## config.mk

```make
export PLATFORM = ihp-sg13g2
export DESIGN_NAME = cbus_arbiter_flat
export DESIGN_NICKNAME = d
export VERILOG_FILES = /design/src/rtl/cbus_arbiter_if.sv /design/src/rtl/cbus_arbiter.sv /design/src/flat_wrapper.sv
export SDC_FILE = /design/constraint.sdc
export NUM_CORES = 1
export LEC_CHECK = 0
export BUFFER_PORTS_ARGS = -buffer_cell sg13g2_buf_2
export CORE_AREA = 20 20 166 169
export CTS_CLUSTER_DIAMETER = 150
export DETAILED_ROUTE_END_ITERATION = 12
export DIE_AREA = 0 0 186 189
export PLACE_DENSITY = 0.58
export SKIP_LAST_GASP = 1
export SLEW_MARGIN = 5
export SYNTH_ARGS = -nofsm -noshare
export SYNTH_HDL_FRONTEND = slang
export SYNTH_SLANG_ARGS = --single-unit
```

## constraint.sdc

```tcl
create_clock -name clk -period 0.8 [get_ports clk]
set_input_delay 0.04 -clock clk [delete_from_list [all_inputs] [get_ports clk]]
set_output_delay 0.04 -clock clk [all_outputs]
set_load 0.1 [all_outputs]
```

## src/rtl/cbus_arbiter_if.sv

```systemverilog
// -----------------------------------------------------------------------------
// cbus_pkg / cbus_arbiter_if
//   Cache-bus (cbus) request/response types and the bundle that carries the
//   arbiter's bus-side signals.
//
//   cbus_req_t  : valid, is_write, addr, size, len (beats-1), data, strobe
//   cbus_resp_t : ready, last, data
//
//   Interface signals:
//     ireqs  [NUM_MASTERS] cbus_req_t   per-master requests      (master -> arb)
//     iresps [NUM_MASTERS] cbus_resp_t  per-master responses     (arb -> master)
//     oreq                 cbus_req_t   request to downstream    (arb -> bridge)
//     oresp                cbus_resp_t  response from downstream (bridge -> arb)
//     busy                 1            a transaction is owned
//     owner                IDX_W        index of current owner
//
//   Modports: slave = arbiter view, master = view of the surrounding system.
// -----------------------------------------------------------------------------
package cbus_pkg;

    // Burst length, encoded as beats-1.
    localparam logic [3:0] MLEN1  = 4'd0;
    localparam logic [3:0] MLEN2  = 4'd1;
    localparam logic [3:0] MLEN4  = 4'd3;
    localparam logic [3:0] MLEN8  = 4'd7;
    localparam logic [3:0] MLEN16 = 4'd15;

    typedef struct packed {
        logic        valid;
        logic        is_write;
        logic [31:0] addr;
        logic [2:0]  size;
        logic [3:0]  len;
        logic [63:0] data;
        logic [7:0]  strobe;
    } cbus_req_t;

    typedef struct packed {
        logic        ready;
        logic        last;
        logic [63:0] data;
    } cbus_resp_t;

endpackage

interface cbus_arbiter_if #(
    parameter int NUM_MASTERS = 2
);
    import cbus_pkg::*;

    localparam int IDX_W = $clog2(NUM_MASTERS);

    cbus_req_t  [NUM_MASTERS-1:0] ireqs;
    cbus_resp_t [NUM_MASTERS-1:0] iresps;
    cbus_req_t                    oreq;
    cbus_resp_t                   oresp;
    logic                         busy;
    logic       [IDX_W-1:0]       owner;

    modport slave (
        input  ireqs,
        input  oresp,
        output iresps,
        output oreq,
        output busy,
        output owner
    );

    modport master (
        output ireqs,
        output oresp,
        input  iresps,
        input  oreq,
        input  busy,
        input  owner
    );

endinterface

```

## src/rtl/cbus_arbiter.sv

```systemverilog
// -----------------------------------------------------------------------------
// cbus_arbiter
//   Shares one downstream cbus port between NUM_MASTERS cache masters.
//   One master owns the bus per transaction; the grant is held until the
//   owner's final beat (oresp.ready && oresp.last) or until the owner drops
//   valid. Arbitration costs one IDLE cycle, so consecutive transactions are
//   always separated by a cycle with oreq.valid=0.
//
//   Ports:
//     clk    core clock
//     reset  synchronous, active-high reset
//     bus    cbus_arbiter_if.slave (ireqs/iresps/oreq/oresp/busy/owner)
//
//   Build option:
//     CBUS_ARBITER_RR_EN  defined   -> round-robin arbitration (prio_q kept)
//                         undefined -> fixed priority, lowest index wins
// -----------------------------------------------------------------------------

// Per-master response gate: a master sees the downstream response only while
// it is the selected owner, otherwise all zeros.
module cbus_arb_lane
    import cbus_pkg::*;
(
    input  logic       i_sel,
    input  cbus_resp_t i_oresp,
    output cbus_resp_t o_iresp
);
    assign o_iresp = i_sel ? i_oresp : '0;
endmodule

module cbus_arbiter
    import cbus_pkg::*;
#(
    parameter  int NUM_MASTERS = 2,
    localparam int IDX_W       = $clog2(NUM_MASTERS)
) (
    input  logic           clk,
    input  logic           reset,
    cbus_arbiter_if.slave  bus
);

    typedef enum logic {
        S_IDLE = 1'b0,
        S_BUSY = 1'b1
    } state_t;

    state_t                       r_state;
    state_t                       w_state_nxt;
    logic       [IDX_W-1:0]       r_owner;
    logic       [IDX_W-1:0]       w_owner_nxt;
    logic       [IDX_W-1:0]       w_winner;
    logic                         w_any;
    logic                         w_done;
    logic       [IDX_W-1:0]       w_owner_inc;
    cbus_req_t                    w_own_req;
    logic       [NUM_MASTERS-1:0] w_sel;
    cbus_resp_t [NUM_MASTERS-1:0] w_iresps;

    assign w_own_req   = bus.ireqs[r_owner];
    assign w_owner_inc = (r_owner == IDX_W'(NUM_MASTERS-1)) ? '0 : r_owner + 1'b1;

`ifdef CBUS_ARBITER_RR_EN
    logic [IDX_W-1:0] r_prio;

    // Scan from r_prio upward, wrapping; first valid master wins.
    always_comb begin
        int idx;
        w_any    = 1'b0;
        w_winner = '0;
        idx      = 0;
        for (int k = 0; k < NUM_MASTERS; k++) begin
            idx = int'(r_prio) + k;
            if (idx >= NUM_MASTERS) idx = idx - NUM_MASTERS;
            if (!w_any && bus.ireqs[IDX_W'(idx)].valid) begin
                w_any    = 1'b1;
                w_winner = IDX_W'(idx);
            end
        end
    end

    // Rotate priority past the master that just finished or abandoned.
    always_ff @(posedge clk) begin
        if (reset)
            r_prio <= '0;
        else if (w_done)
            r_prio <= w_owner_inc;
    end
`else
    // Fixed priority: walk down so the lowest valid index is the last write.
    always_comb begin
        w_any    = 1'b0;
        w_winner = '0;
        for (int k = NUM_MASTERS-1; k >= 0; k--) begin
            if (bus.ireqs[IDX_W'(k)].valid) begin
                w_any    = 1'b1;
                w_winner = IDX_W'(k);
            end
        end
    end
`endif

    // State register
    always_ff @(posedge clk) begin
        if (reset) begin
            r_state <= S_IDLE;
            r_owner <= '0;
        end else begin
            r_state <= w_state_nxt;
            r_owner <= w_owner_nxt;
        end
    end

    // Next-state logic. An owner dropping valid mid-burst ends the transaction
    // the same way a last beat does.
    always_comb begin
        w_state_nxt = r_state;
        w_owner_nxt = r_owner;
        w_done      = 1'b0;
        case (r_state)
            S_IDLE: begin
                if (w_any) begin
                    w_state_nxt = S_BUSY;
                    w_owner_nxt = w_winner;
                end
            end
            S_BUSY: begin
                if ((bus.oresp.ready && bus.oresp.last) || !w_own_req.valid) begin
                    w_state_nxt = S_IDLE;
                    w_done      = 1'b1;
                end
            end
            default: w_state_nxt = S_IDLE;
        endcase
    end

    // Outputs. oreq depends only on state and ireqs, never on oresp, and
    // spurious responses in IDLE are dropped because no lane is selected.
    always_comb begin
        bus.oreq  = '0;
        w_sel     = '0;
        bus.busy  = 1'b0;
        bus.owner = r_owner;
        if (r_state == S_BUSY) begin
            bus.oreq         = w_own_req;
            w_sel[r_owner]   = 1'b1;
            bus.busy         = 1'b1;
        end
    end

    for (genvar g = 0; g < NUM_MASTERS; g++) begin : g_lane
        cbus_arb_lane u_lane (
            .i_sel   (w_sel[g]),
            .i_oresp (bus.oresp),
            .o_iresp (w_iresps[g])
        );
    end

    assign bus.iresps = w_iresps;

endmodule

```

## src/flat_wrapper.sv

```systemverilog
// flat-port wrapper written by rule: the top's interface ports become plain ports
module cbus_arbiter_flat import cbus_pkg::*;
#(
    parameter  int NUM_MASTERS = 2,
    localparam int IDX_W       = $clog2(NUM_MASTERS)
)
  (clk, reset, bus_ireqs, bus_oresp, bus_iresps, bus_oreq, bus_busy, bus_owner);
  cbus_arbiter_if #(.NUM_MASTERS(NUM_MASTERS)) bus_i ();
  input  logic clk;
  input  logic reset;
  input wire logic [$bits(bus_i.ireqs)-1:0] bus_ireqs;
  input wire logic [$bits(bus_i.oresp)-1:0] bus_oresp;
  output wire logic [$bits(bus_i.iresps)-1:0] bus_iresps;
  output wire logic [$bits(bus_i.oreq)-1:0] bus_oreq;
  output wire logic [$bits(bus_i.busy)-1:0] bus_busy;
  output wire logic [$bits(bus_i.owner)-1:0] bus_owner;
  assign bus_i.ireqs = bus_ireqs;
  assign bus_i.oresp = bus_oresp;
  assign bus_iresps = bus_i.iresps;
  assign bus_oreq = bus_i.oreq;
  assign bus_busy = bus_i.busy;
  assign bus_owner = bus_i.owner;
  cbus_arbiter #(.NUM_MASTERS(NUM_MASTERS)) u_core (.clk(clk), .reset(reset), .bus(bus_i));
endmodule
```

# After elaboration in Yosys (flattened, before gate mapping)
# Cells that the tools add are included.
# word_totals
reg_bits	1
in_bits	294
output_inout_bits	247
# classes
muxes	9
bitwise_logic	1
reduce_logical	3
# ops
operator	n
66-bit two-way mux	2
113-bit two-way mux	1
1-bit two-way mux	5
1-bit case mux with 2 select lines	1
1-bit logical AND	1
1-bit zero test	1
1-bit logical OR	1
1-bit inverter	1

# Logic depth before layout (Yosys ltp)
# Gate-level depths: netlist (run 1).
# logic_depth
word_depth	4
ltp_mapped	4
depth_no_buf	2

# By module
# From an unflattened synthesis (run 1), not the netlist that was laid out.
# hier_totals
cells_unflattened	279
area_unflattened_um2	3197.0
# by_module_without_submodules
mod	area_each_um2	instances	cells_each
cbus_arb_lane	843.7	2	73
cbus_arbiter	1509.6	1	133

# Worst setup path before layout (run 1)
# No wires, ideal clock.
# synth_path
kind	flip-flop to flip-flop
from	register u_core.r_state
to	register u_core.r_state
path_stages_with_launch	4
period_less_slack_ps	1281
setup_time_ps	139
path_slack_ps	-481
n_path_buf	1
arrival_ps	1142
path_cell_list	dfrbpq_1 > buf_8 > and2_1 > a21oi_1
# synth_between
elab_chain_len	2
# synth_lines
item	line	rtl
start: declaration	cbus_arbiter.sv:47	state_t r_state;
start signal: assignment	cbus_arbiter.sv:108	r_state <= w_state_nxt;
1-bit inverter	cbus_arbiter.sv:119	case (r_state)
1-bit case mux with 2 select lines *	cbus_arbiter.sv:119	
# Mark *: on every way between the ends. The rest lies on a longest branch, timed or not.
# A chain may end at the register's enable or synchronous reset.

# Worst setup path after layout (run 1)
# layout_path
from	register u_core.r_state
to	output bus_iresps[62]
# layout_between
elab_chain_len	2
# layout_lines
item	line	rtl
1-bit two-way mux	cbus_arbiter.sv:143	if (r_state == S_BUSY) begin
66-bit two-way mux	cbus_arbiter.sv:28	assign o_iresp = i_sel ? i_oresp : '0;
end: declaration	flat_wrapper.sv:13	output wire logic [$bits(bus_i.iresps)-1:0] bus_iresps;
# No other way between the ends.

==> reports/qor.csv, run 1 <==
metric,value,unit
run status,"complete, no violations",
net switching power,2353,uW
DRT Wirelength,22940,microns
top post-synthesis cells by area,"and2_1 (62%), buf_1 (19%), buf_8 (13%), dfrbpq_1 (1.9%), buf_16 (1.7%)",
most common cell in the synthesized netlist,and2_1,
sequential power,73.8,uW
Worst R2R Path Depth,4,
Layout area overhead,392.2,%
Reg power frac,1.8,%
max reg flops,1,
synth warn,1,
share of cells above drive strength 1,86.75,%
largest net degree at the start of global routing,9,
vias post-DR,2510,
Netlist cell types,10,
# diodes,0,
io pins,541,
tapcells inserted,0,
Clock Latency Late Sink,0,ns
PortBufs,360,
slew margin rel.,94.80,%
crit path launch type,flop,
power per standard cell area,326.0,mW/mm^2
Peak Freq,1319,MHz
Reg2Reg Setup Slack,0.12,ns
Max VDD drop,2.795,mV
P_leak,0.7994,uW
RSZ-0062 raised after global routing,yes,
drt pass-1 iters,4,
critical-path cell list,buf_8 > buf_2 > buf_8 > and2_2 > buf_16,
post-cts hold buffer count,0,
minimum clock period after layout,0.7582,ns
core area,0.02089,sq mm
Mapped Area,0.002613,sq mm
Worst Hold Launch,bus_oresp[65],
Pint,1838,uW
Initial Util,12.51,%
initial antenna violation count,0,
routed wire length per instance,35.34,microns
GPL Wtd Cong,0.6618,
skew final,0,ns
Crit path arrival time,0.72,ns
Final setup viols,0,
top flop regs,u_core.r_state: 1 flops,
predominant post-synthesis flop cell,dfrbpq_1,
critical path type,flop to output pin,
Global Route Metal4 Usage,0,%
Switching Share,56.13,%
combinational power share,98.2,%
Die Y,189,microns
Min-Delay Path Class,primary input to flop,
post-synth top area cell,and2_1,
HPWL after DPL,22150,microns
"Seq/Total Area, Yosys",1.875,%
Worst Tran Pin Value,0.1303,ns
GRT Total Usage,8.148,%
count of final hold-check violations,0,
Metal2 global-route usage,17.85,%
Crit path largest cell delay,0.19,ns
synthesized flop and latch total,1,
GR Util Metal3,14.95,%
# DRC,0,
setup TNS,0,ns
die area,0.03515,sq mm
"Reg clk slew, reported paths",0,ns
Final nets,945,
final worst-path cycle share,94.78,%
CP max-delay cell,dfrbpq_2,
first-pass GRT wire length,29970,microns
die width,186,microns
vias in the first global route,2864,
Synth Instances,271,
Required @ worst endpoint,0.76,ns
initial drt markers,57,
Tot Pwr,4193,uW
Synth top area share,62.15,%
Cell Rows,38,
Top reg by flops,u_core.r_state,
GRT Residual Overflow,0,
reg-to-reg startpoint,u_core.r_state,
Worst Setup End Kind,output pin,
Critical R2R Capture,u_core.r_state,
Synth Area per Inst,9.641,sq um
post-DR vias/cell,3.867,
top post-synthesis cells by count,"and2_1 (179), buf_1 (67), buf_8 (14), buf_2 (5)",
# Max-Cap Violations,0,
CP most frequent cell,buf_8,
Max Slew Vio Count,0,
comb pwr,4120,uW
Worst Hold End,u_core.r_state,
max-fanout violation count,0,
GR peak layer,Metal2,
hold path depth,2,
critical-path maximum fanout,8,
group drawing the most power,combinational cells,
Detail Route Antenna Nets,0,
-- layout make-up --
cell class | instances | area (sq um)
sequential | 1 | 50.80
timing repair buffer | 399 | 10350
tie | 68 | 493.5
fill | 972 | 8031
multi-input combinational | 181 | 1967
-- stage by stage --
step | instance area, sq um | utilization (%) | instances | hold WS, ns | setup slack, ns
floorplan | 3636 | - | 337 | 0.1108 | -0.1466
global placement | 12780 | 61.17 | 645 | 0.1992 | 0.01245
detailed placement | 12790 | 61.20 | 646 | 0.1855 | -0.1075
CTS | 12830 | 61.39 | 649 | 0.1968 | 0.003758
global route | 12860 | 61.56 | 649 | 0.2081 | -0.008304
finish | 12860 | 61.56 | 649 | 0.1933 | 0.04176
-- worst max-delay path by stage --
stage | startpoint | to
after CTS | u_core.r_state | bus_oreq[105]
after floorplan | u_core.r_state | u_core.r_state
after detailed placement | u_core.r_state | bus_oreq[51]
final | u_core.r_state | bus_iresps[62]
after global routing | u_core.r_state | bus_oreq[55]
after global placement | u_core.r_state | bus_oreq[105]
-- critical path: cells and delay by family, from the launching register on --
family / cells / cell delay, ns
buf+inv: 4 / 0.40
simple gates: 1 / 0.12
flops: 1 / 0.19
-- cells in the final DEF, fill, tap and decap left out, drive strengths merged --
| cell type | count |
|---|---|
| a21oi | 1 |
| tielo | 67 |
| buf | 399 |
| and2 | 179 |
| nand2b | 1 |
| tiehi | 1 |
| dfrbpq | 1 |
-- layer usage --
metal | vias to the layer above | routed length (microns) | share of wire, %
Metal5 | - | 0 | 0
Metal4 | 0 | 73 | 0.32
Metal3 | 10 | 11970 | 52
Metal2 | 1080 | 10900 | 48
Metal1 | 1420 | - | -
-- kinds of logic (layout without fill, tap and decap cells) --
kind of cell	after synthesis	after routing	synth area share, %
other	2	68	0.5556
flip-flops	1	1	1.875
AND/OR/NAND/NOR	180	180	62.50
buffers and inverters	87	399	34.72
AO/OA/AOI/OAI	1	1	0.3472
-- power groups by stage --
stage | combinational (uW) | sequential, uW | clock, uW
after detailed placement | 4090 | 73.9 | 0
after global routing | 4220 | 74.0 | 0
after CTS | 4110 | 73.9 | 0
after floorplan | 2290 | 82.5 | 0
after global placement | 4060 | 74.0 | 0
-- timing repair --
action	CTS	global route
setup buffers	3	2
setup endpoints to repair	15	31
endpoints found under the hold margin	0	0
pin swaps	1	3
resized for setup	4	4
Note: power is estimated with default switching activity, not from simulation.
==> run 2, diff against run 1 <==
- PLACE_DENSITY: 0.58 -> 0.67
- RECOVER_POWER: default -> 50
==> run 2 against run 1 <==
The run now ends with setup timing unresolved. Sequential power increased by 2.8%. Final cell count rose by 0.92%. Global-route usage is 0.42 points higher. Total power increased by 4.2%. Wire length is 7.2% higher. Combinational power rose by 4%. Critical path depth unchanged. Flip-flop and latch count did not move. Highest routed layer unchanged. Maximum frequency down 5.4%. Via count increased by 4.1%. First-iteration DRC count rose by 3.5%. Largest power group unchanged. Critical endpoint is now bus_oreq[93].
==> reports/qor.csv, run 2 (synthesis results as in run 1) <==
metric,value,unit,change
Crit path arrival time,0.76,ns,was 0.72 ns
Peak Freq,1247,MHz,was 1319 MHz
skew final,0,ns,unchanged
first-pass GRT wire length,31120,microns,was 29970 microns
routed wire length per instance,37.54,microns,was 35.34 microns
die width,186,microns,unchanged
Layout area overhead,414.5,%,was 392.2%
initial antenna violation count,0,,unchanged
Initial Util,12.51,%,unchanged
max reg flops,1,,unchanged
CP most frequent cell,buf_16,,was buf_8
share of cells above drive strength 1,87.33,%,was 86.75%
max-fanout violation count,0,,unchanged
GPL Wtd Cong,0.6675,,was 0.6618
Min-Delay Path Class,primary input to flop,,unchanged
placed insts,649,,was 646
Final nets,951,,was 945
initial drt markers,59,,was 57
drt pass-1 iters,4,,unchanged
HPWL after DPL,22920,microns,was 22150 microns
run status,finished with violations,,"was complete, no violations"
Crit path largest cell delay,0.22,ns,was 0.19 ns
# DRC,0,,unchanged
count of final hold-check violations,0,,unchanged
io pins,541,,unchanged
PortBufs,360,,unchanged
Placed Area,0.01272,sq mm,was 0.01279 sq mm
Fillers,856,,was 972
Cell Rows,38,,unchanged
post-cts hold buffer count,0,,unchanged
most frequent cells in the layout,"buf_16 (194), buf_2 (187), and2_2 (172)",,"was buf_2 (187), buf_16 (181), and2_2 (179)"
"Reg clk slew, reported paths",0,ns,about the same
Top reg by flops,u_core.r_state,,unchanged
critical-path cell list,buf_8 > buf_16 > buf_1 > and2_2 > buf_16,,was buf_8 > buf_2 > buf_8 > and2_2 > buf_16
P_leak,0.7986,uW,was 0.7994 uW
top flop regs,u_core.r_state: 1 flops,,unchanged
vias post-DR,2614,,was 2510
sequential power,75.9,uW,was 73.8 uW
minimum clock period after layout,0.8018,ns,was 0.7582 ns
Reg power frac,1.7,%,was 1.8%
buffer and inverter count on the worst path,4,,unchanged
Max Slew Vio Count,0,,unchanged
GRT Total Usage,8.565,%,was 8.148%
# Max-Cap Violations,0,,unchanged
vias in the first global route,2868,,was 2864
Die Y,189,microns,unchanged
Layout Cells excl Fill,655,,was 649
power per standard cell area,324.9,mW/mm^2,was 326.0 mW/mm^2
group drawing the most power,combinational cells,,unchanged
Switching Share,54.90,%,was 56.13%
Required @ worst endpoint,0.76,ns,about the same
violated checks,setup timing,,
tapcells inserted,0,,unchanged
Detail Route Antenna Nets,0,,unchanged
DRT Wirelength,24590,microns,was 22940 microns
critical path type,flop to output pin,,unchanged
setup TNS,-0.002330,ns,was 0 ns
Pint,1969,uW,was 1838 uW
Worst Tran Pin Value,0.1314,ns,was 0.1303 ns
Worst Setup End Kind,output pin,,unchanged
# diodes,0,,unchanged
largest net degree at the start of global routing,9,,unchanged
GRT Residual Overflow,0,,unchanged
Max VDD drop,3.271,mV,was 2.795 mV
"commonest non-fill, non-tap cell in the layout",buf_16,,was buf_2
comb pwr,4290,uW,was 4120 uW
combinational power share,98.3,%,was 98.2%
final worst-path cycle share,100.2,%,was 94.78%
crit path launch type,flop,,unchanged
critical-path maximum fanout,8,,unchanged
PnR worst setup slack,-0.001824,ns,was 0.04176 ns
CP max-delay cell,dfrbpq_2,,unchanged
net switching power,2398,uW,was 2353 uW
slew margin rel.,94.76,%,was 94.80%
die area,0.03515,sq mm,unchanged
kind of cell adding the most delay to the critical path,buffers and inverters,,unchanged
WHS,0.1928,ns,was 0.1933 ns
core area,0.02089,sq mm,unchanged
design area,0.01344,sq mm,was 0.01286 sq mm
Final setup viols,2,,was 0
RSZ-0062 raised after global routing,yes,,unchanged
Clock Latency Late Sink,0,ns,about the same
post-DR vias/cell,3.991,,was 3.867
Tot Pwr,4368,uW,was 4193 uW
==> run 2: worst register-to-register path, delay by kind of cell (launching register included) <==
family | cells | stage delay [ns]
AO/OA/AOI/OAI | 1 | 0.06
flip-flops | 1 | 0.22
buffers and inverters | 3 | 0.24
AND/OR/NAND/NOR | 1 | 0.12
==> run 2: cell type report <==
cell class | instances | area, sq um | share of cell area, %
Multi-Input combinational cell | 181 | 1960 | 14.58
Sequential cell | 1 | 50.80 | 0.3779
Tie cell | 68 | 493.5 | 3.671
Timing Repair Buffer | 405 | 10940 | 81.37
==> run 2: what timing repair did <==
| action | 4_1_cts | 5_1_grt |
|---|---|---|
| setup buffers | 4 | 2 |
| resized for setup | 45 | 21 |
| pin swaps | 15 | 16 |
| cloned | 0 | 0 |
| setup endpoints to repair | 112 | 133 |
==> run 2: final timing paths <==
kind              slack [ns]        endpoint  cells after the start           start
hold reg to reg         0.69  u_core.r_state                      5  u_core.r_state
setup / recovery      -0.002    bus_oreq[93]                      5  u_core.r_state
hold / removal          0.19  u_core.r_state                      2   bus_oresp[65]
setup reg to reg        0.03  u_core.r_state                      5  u_core.r_state
==> run 2: per-stage QoR <==
stage | setup WS, ns | util [%]
after CTS | -0.02224 | 63.02
after global placement | -0.01888 | 60.71
final | -0.001824 | 64.35
after detailed placement | -0.4112 | 60.88
after global routing | -0.04609 | 64.35
after floorplan | -0.1466 | -
==> run 2: metal layers <==
| layer | track usage [%] | part of all wire, % | wire [microns] | vias up |
|---|---|---|---|---|
| Metal4 | 0.1130 | 0.65 | 160 | 0 |
| Metal2 | 18.84 | 48 | 11760 | 1167 |
| Metal3 | 15.56 | 52 | 12660 | 16 |
| Metal1 | - | - | - | 1431 |
| Metal5 | 0 | 0 | 0 | - |
==> run 2: power groups by stage <==
stage                     logic (uW)  clock network, uW  registers [uW]
after detailed placement        4070                  0            79.0
after CTS                       4200                  0            76.1
after global routing            4390                  0            76.4
after global placement          4030                  0            78.9
after floorplan                 2290                  0            82.5
==> run 3, diff against run 2 <==
- MAX_ROUTING_LAYER: default -> Metal4
- SKIP_LAST_GASP: 1 -> default
==> run 3 against run 2 <==
The flow still finishes with violations (setup timing). Combinational power is essentially flat. Die area unchanged. Clock skew unchanged. Largest cell class unchanged. Register-to-register slack is essentially flat. Critical endpoint is now bus_oreq[91]. Utilization is essentially flat. Via count grew 0.57%.
==> reports/qor.csv, run 3 (synthesis results as in run 1) <==
metric,value,unit,change
routed wire length per instance,37.63,microns,was 37.54 microns
Max Slew Vio Count,0,,unchanged
GPL Wtd Cong,0.8457,,was 0.6675
P_leak,0.7988,uW,was 0.7986 uW
setup TNS,-0.003663,ns,was -0.002330 ns
minimum clock period after layout,0.8033,ns,was 0.8018 ns
max-fanout violation count,0,,unchanged
"Reg clk slew, reported paths",0,ns,about the same
Worst Setup End Kind,output pin,,unchanged
design area,0.01344,sq mm,about the same
Max VDD drop,3.271,mV,about the same
GRT Residual Overflow,0,,unchanged
Layout area overhead,414.6,%,was 414.5%
GRT Total Usage,11.82,%,was 8.565%
PnR worst setup slack,-0.003343,ns,was -0.001824 ns
core area,0.02089,sq mm,unchanged
Die Y,189,microns,unchanged
Clock Latency Late Sink,0,ns,about the same
max reg flops,1,,unchanged
net switching power,2399,uW,was 2398 uW
slew margin rel.,94.42,%,was 94.76%
# DRC,0,,unchanged
initial drt markers,98,,was 59
first-pass GRT wire length,31200,microns,was 31120 microns
vias in the first global route,2902,,was 2868
Switching Share,54.89,%,was 54.90%
Required @ worst endpoint,0.76,ns,about the same
violated checks,setup timing,,unchanged
final worst-path cycle share,100.4,%,was 100.2%
Pint,1971,uW,was 1969 uW
run status,finished with violations,,unchanged
sequential power,75.9,uW,about the same
Final setup viols,2,,unchanged
Fillers,854,,was 856
most frequent cells in the layout,"buf_16 (194), buf_2 (187), and2_2 (177)",,"was buf_16 (194), buf_2 (187), and2_2 (172)"
vias post-DR,2629,,was 2614
post-DR vias/cell,4.020,,was 3.991
Placed Area,0.01272,sq mm,unchanged
Worst Tran Pin Value,0.1400,ns,was 0.1314 ns
die area,0.03515,sq mm,unchanged
Detail Route Antenna Nets,0,,unchanged
combinational power share,98.3,%,about the same
count of final hold-check violations,0,,unchanged
# Max-Cap Violations,0,,unchanged
Crit path arrival time,0.76,ns,about the same
comb pwr,4290,uW,about the same
top flop regs,u_core.r_state: 1 flops,,unchanged
"commonest non-fill, non-tap cell in the layout",buf_16,,unchanged
group drawing the most power,combinational cells,,unchanged
PortBufs,360,,unchanged
die width,186,microns,unchanged
Top reg by flops,u_core.r_state,,unchanged
crit path launch type,flop,,unchanged
largest net degree at the start of global routing,9,,unchanged
RSZ-0062 raised after global routing,yes,,unchanged
Cell Rows,38,,unchanged
HPWL after DPL,22920,microns,unchanged
# diodes,0,,unchanged
share of cells above drive strength 1,88.23,%,was 87.33%
Min-Delay Path Class,primary input to flop,,unchanged
Peak Freq,1245,MHz,was 1247 MHz
Final nets,950,,was 951
Initial Util,12.51,%,unchanged
Reg power frac,1.7,%,about the same
post-cts hold buffer count,0,,unchanged
critical-path maximum fanout,8,,unchanged
critical path type,flop to output pin,,unchanged
DRT Wirelength,24610,microns,was 24590 microns
power per standard cell area,325.0,mW/mm^2,was 324.9 mW/mm^2
initial antenna violation count,0,,unchanged
Reg2Reg Setup Slack,0.03,ns,about the same
drt pass-1 iters,4,,unchanged
io pins,541,,unchanged
tapcells inserted,0,,unchanged
skew final,0,ns,unchanged
## run 3: cell count changes in the layout (fill, tap and decap cells not counted)
cell,previous run,this run
buf_1,7,6
and2_2,172,177
and2_1,7,2
## run 3: cell type report
type	count	area, sq um	share of cell area (%)
tie	68	493.5	3.671
multi-input combinational	181	1969	14.64
timing repair buffer	404	10930	81.31
sequential	1	50.80	0.3779
## run 3: power groups by stage
stage          logic (uW)  registers, uW  clock network, uW
2_1_floorplan        2290           82.5                  0
3_3_place_gp         4030           78.9                  0
3_5_place_dp         4070           79.0                  0
4_1_cts              4220           76.1                  0
5_1_grt              4390           76.4                  0
## run 3: metal layers
metal   GRT usage [%]  vias up  routed length [microns]
Metal2          18.81     1180                    11760
Metal3          15.58       19                    12680
Metal1              -     1430                        -
Metal4         0.1130        0                      170
Metal5              -        -                        0
## run 3: path summary, 6_finish.rpt
kind              cells past startpoint              to           start
setup / recovery                      5    bus_oreq[91]  u_core.r_state
hold / removal                        2  u_core.r_state   bus_oresp[65]
setup reg to reg                      5  u_core.r_state  u_core.r_state
hold reg to reg                       5  u_core.r_state  u_core.r_state
## run 3: worst max-delay path, stage by stage, from the launching register on
cell      delay, ns
dfrbpq_2       0.22
buf_8          0.11
buf_16         0.07
buf_1          0.10
and2_2         0.15
buf_16         0.10
## run 3: per-stage QoR
step / total power, uW / setup slack [ns] / hold slack (ns) / utilization (%) / std cells
global route: 4466 / -0.04659 / 0.2058 / 64.36 / 654
floorplan: 2371 / -0.1466 / 0.1108 / - / 337
global placement: 4112 / -0.01888 / 0.1953 / 60.71 / 644
detailed placement: 4151 / -0.4112 / 0.1851 / 60.88 / 649
finish: 4370 / -0.003343 / 0.1933 / 64.36 / 654
CTS: 4294 / -0.01348 / 0.1955 / 63.29 / 653
## run 3: timing repair
action	in CTS	in global routing
setup buffers	4	1
resized for setup	50	16
setup endpoints to repair	112	111
pin swaps	15	16
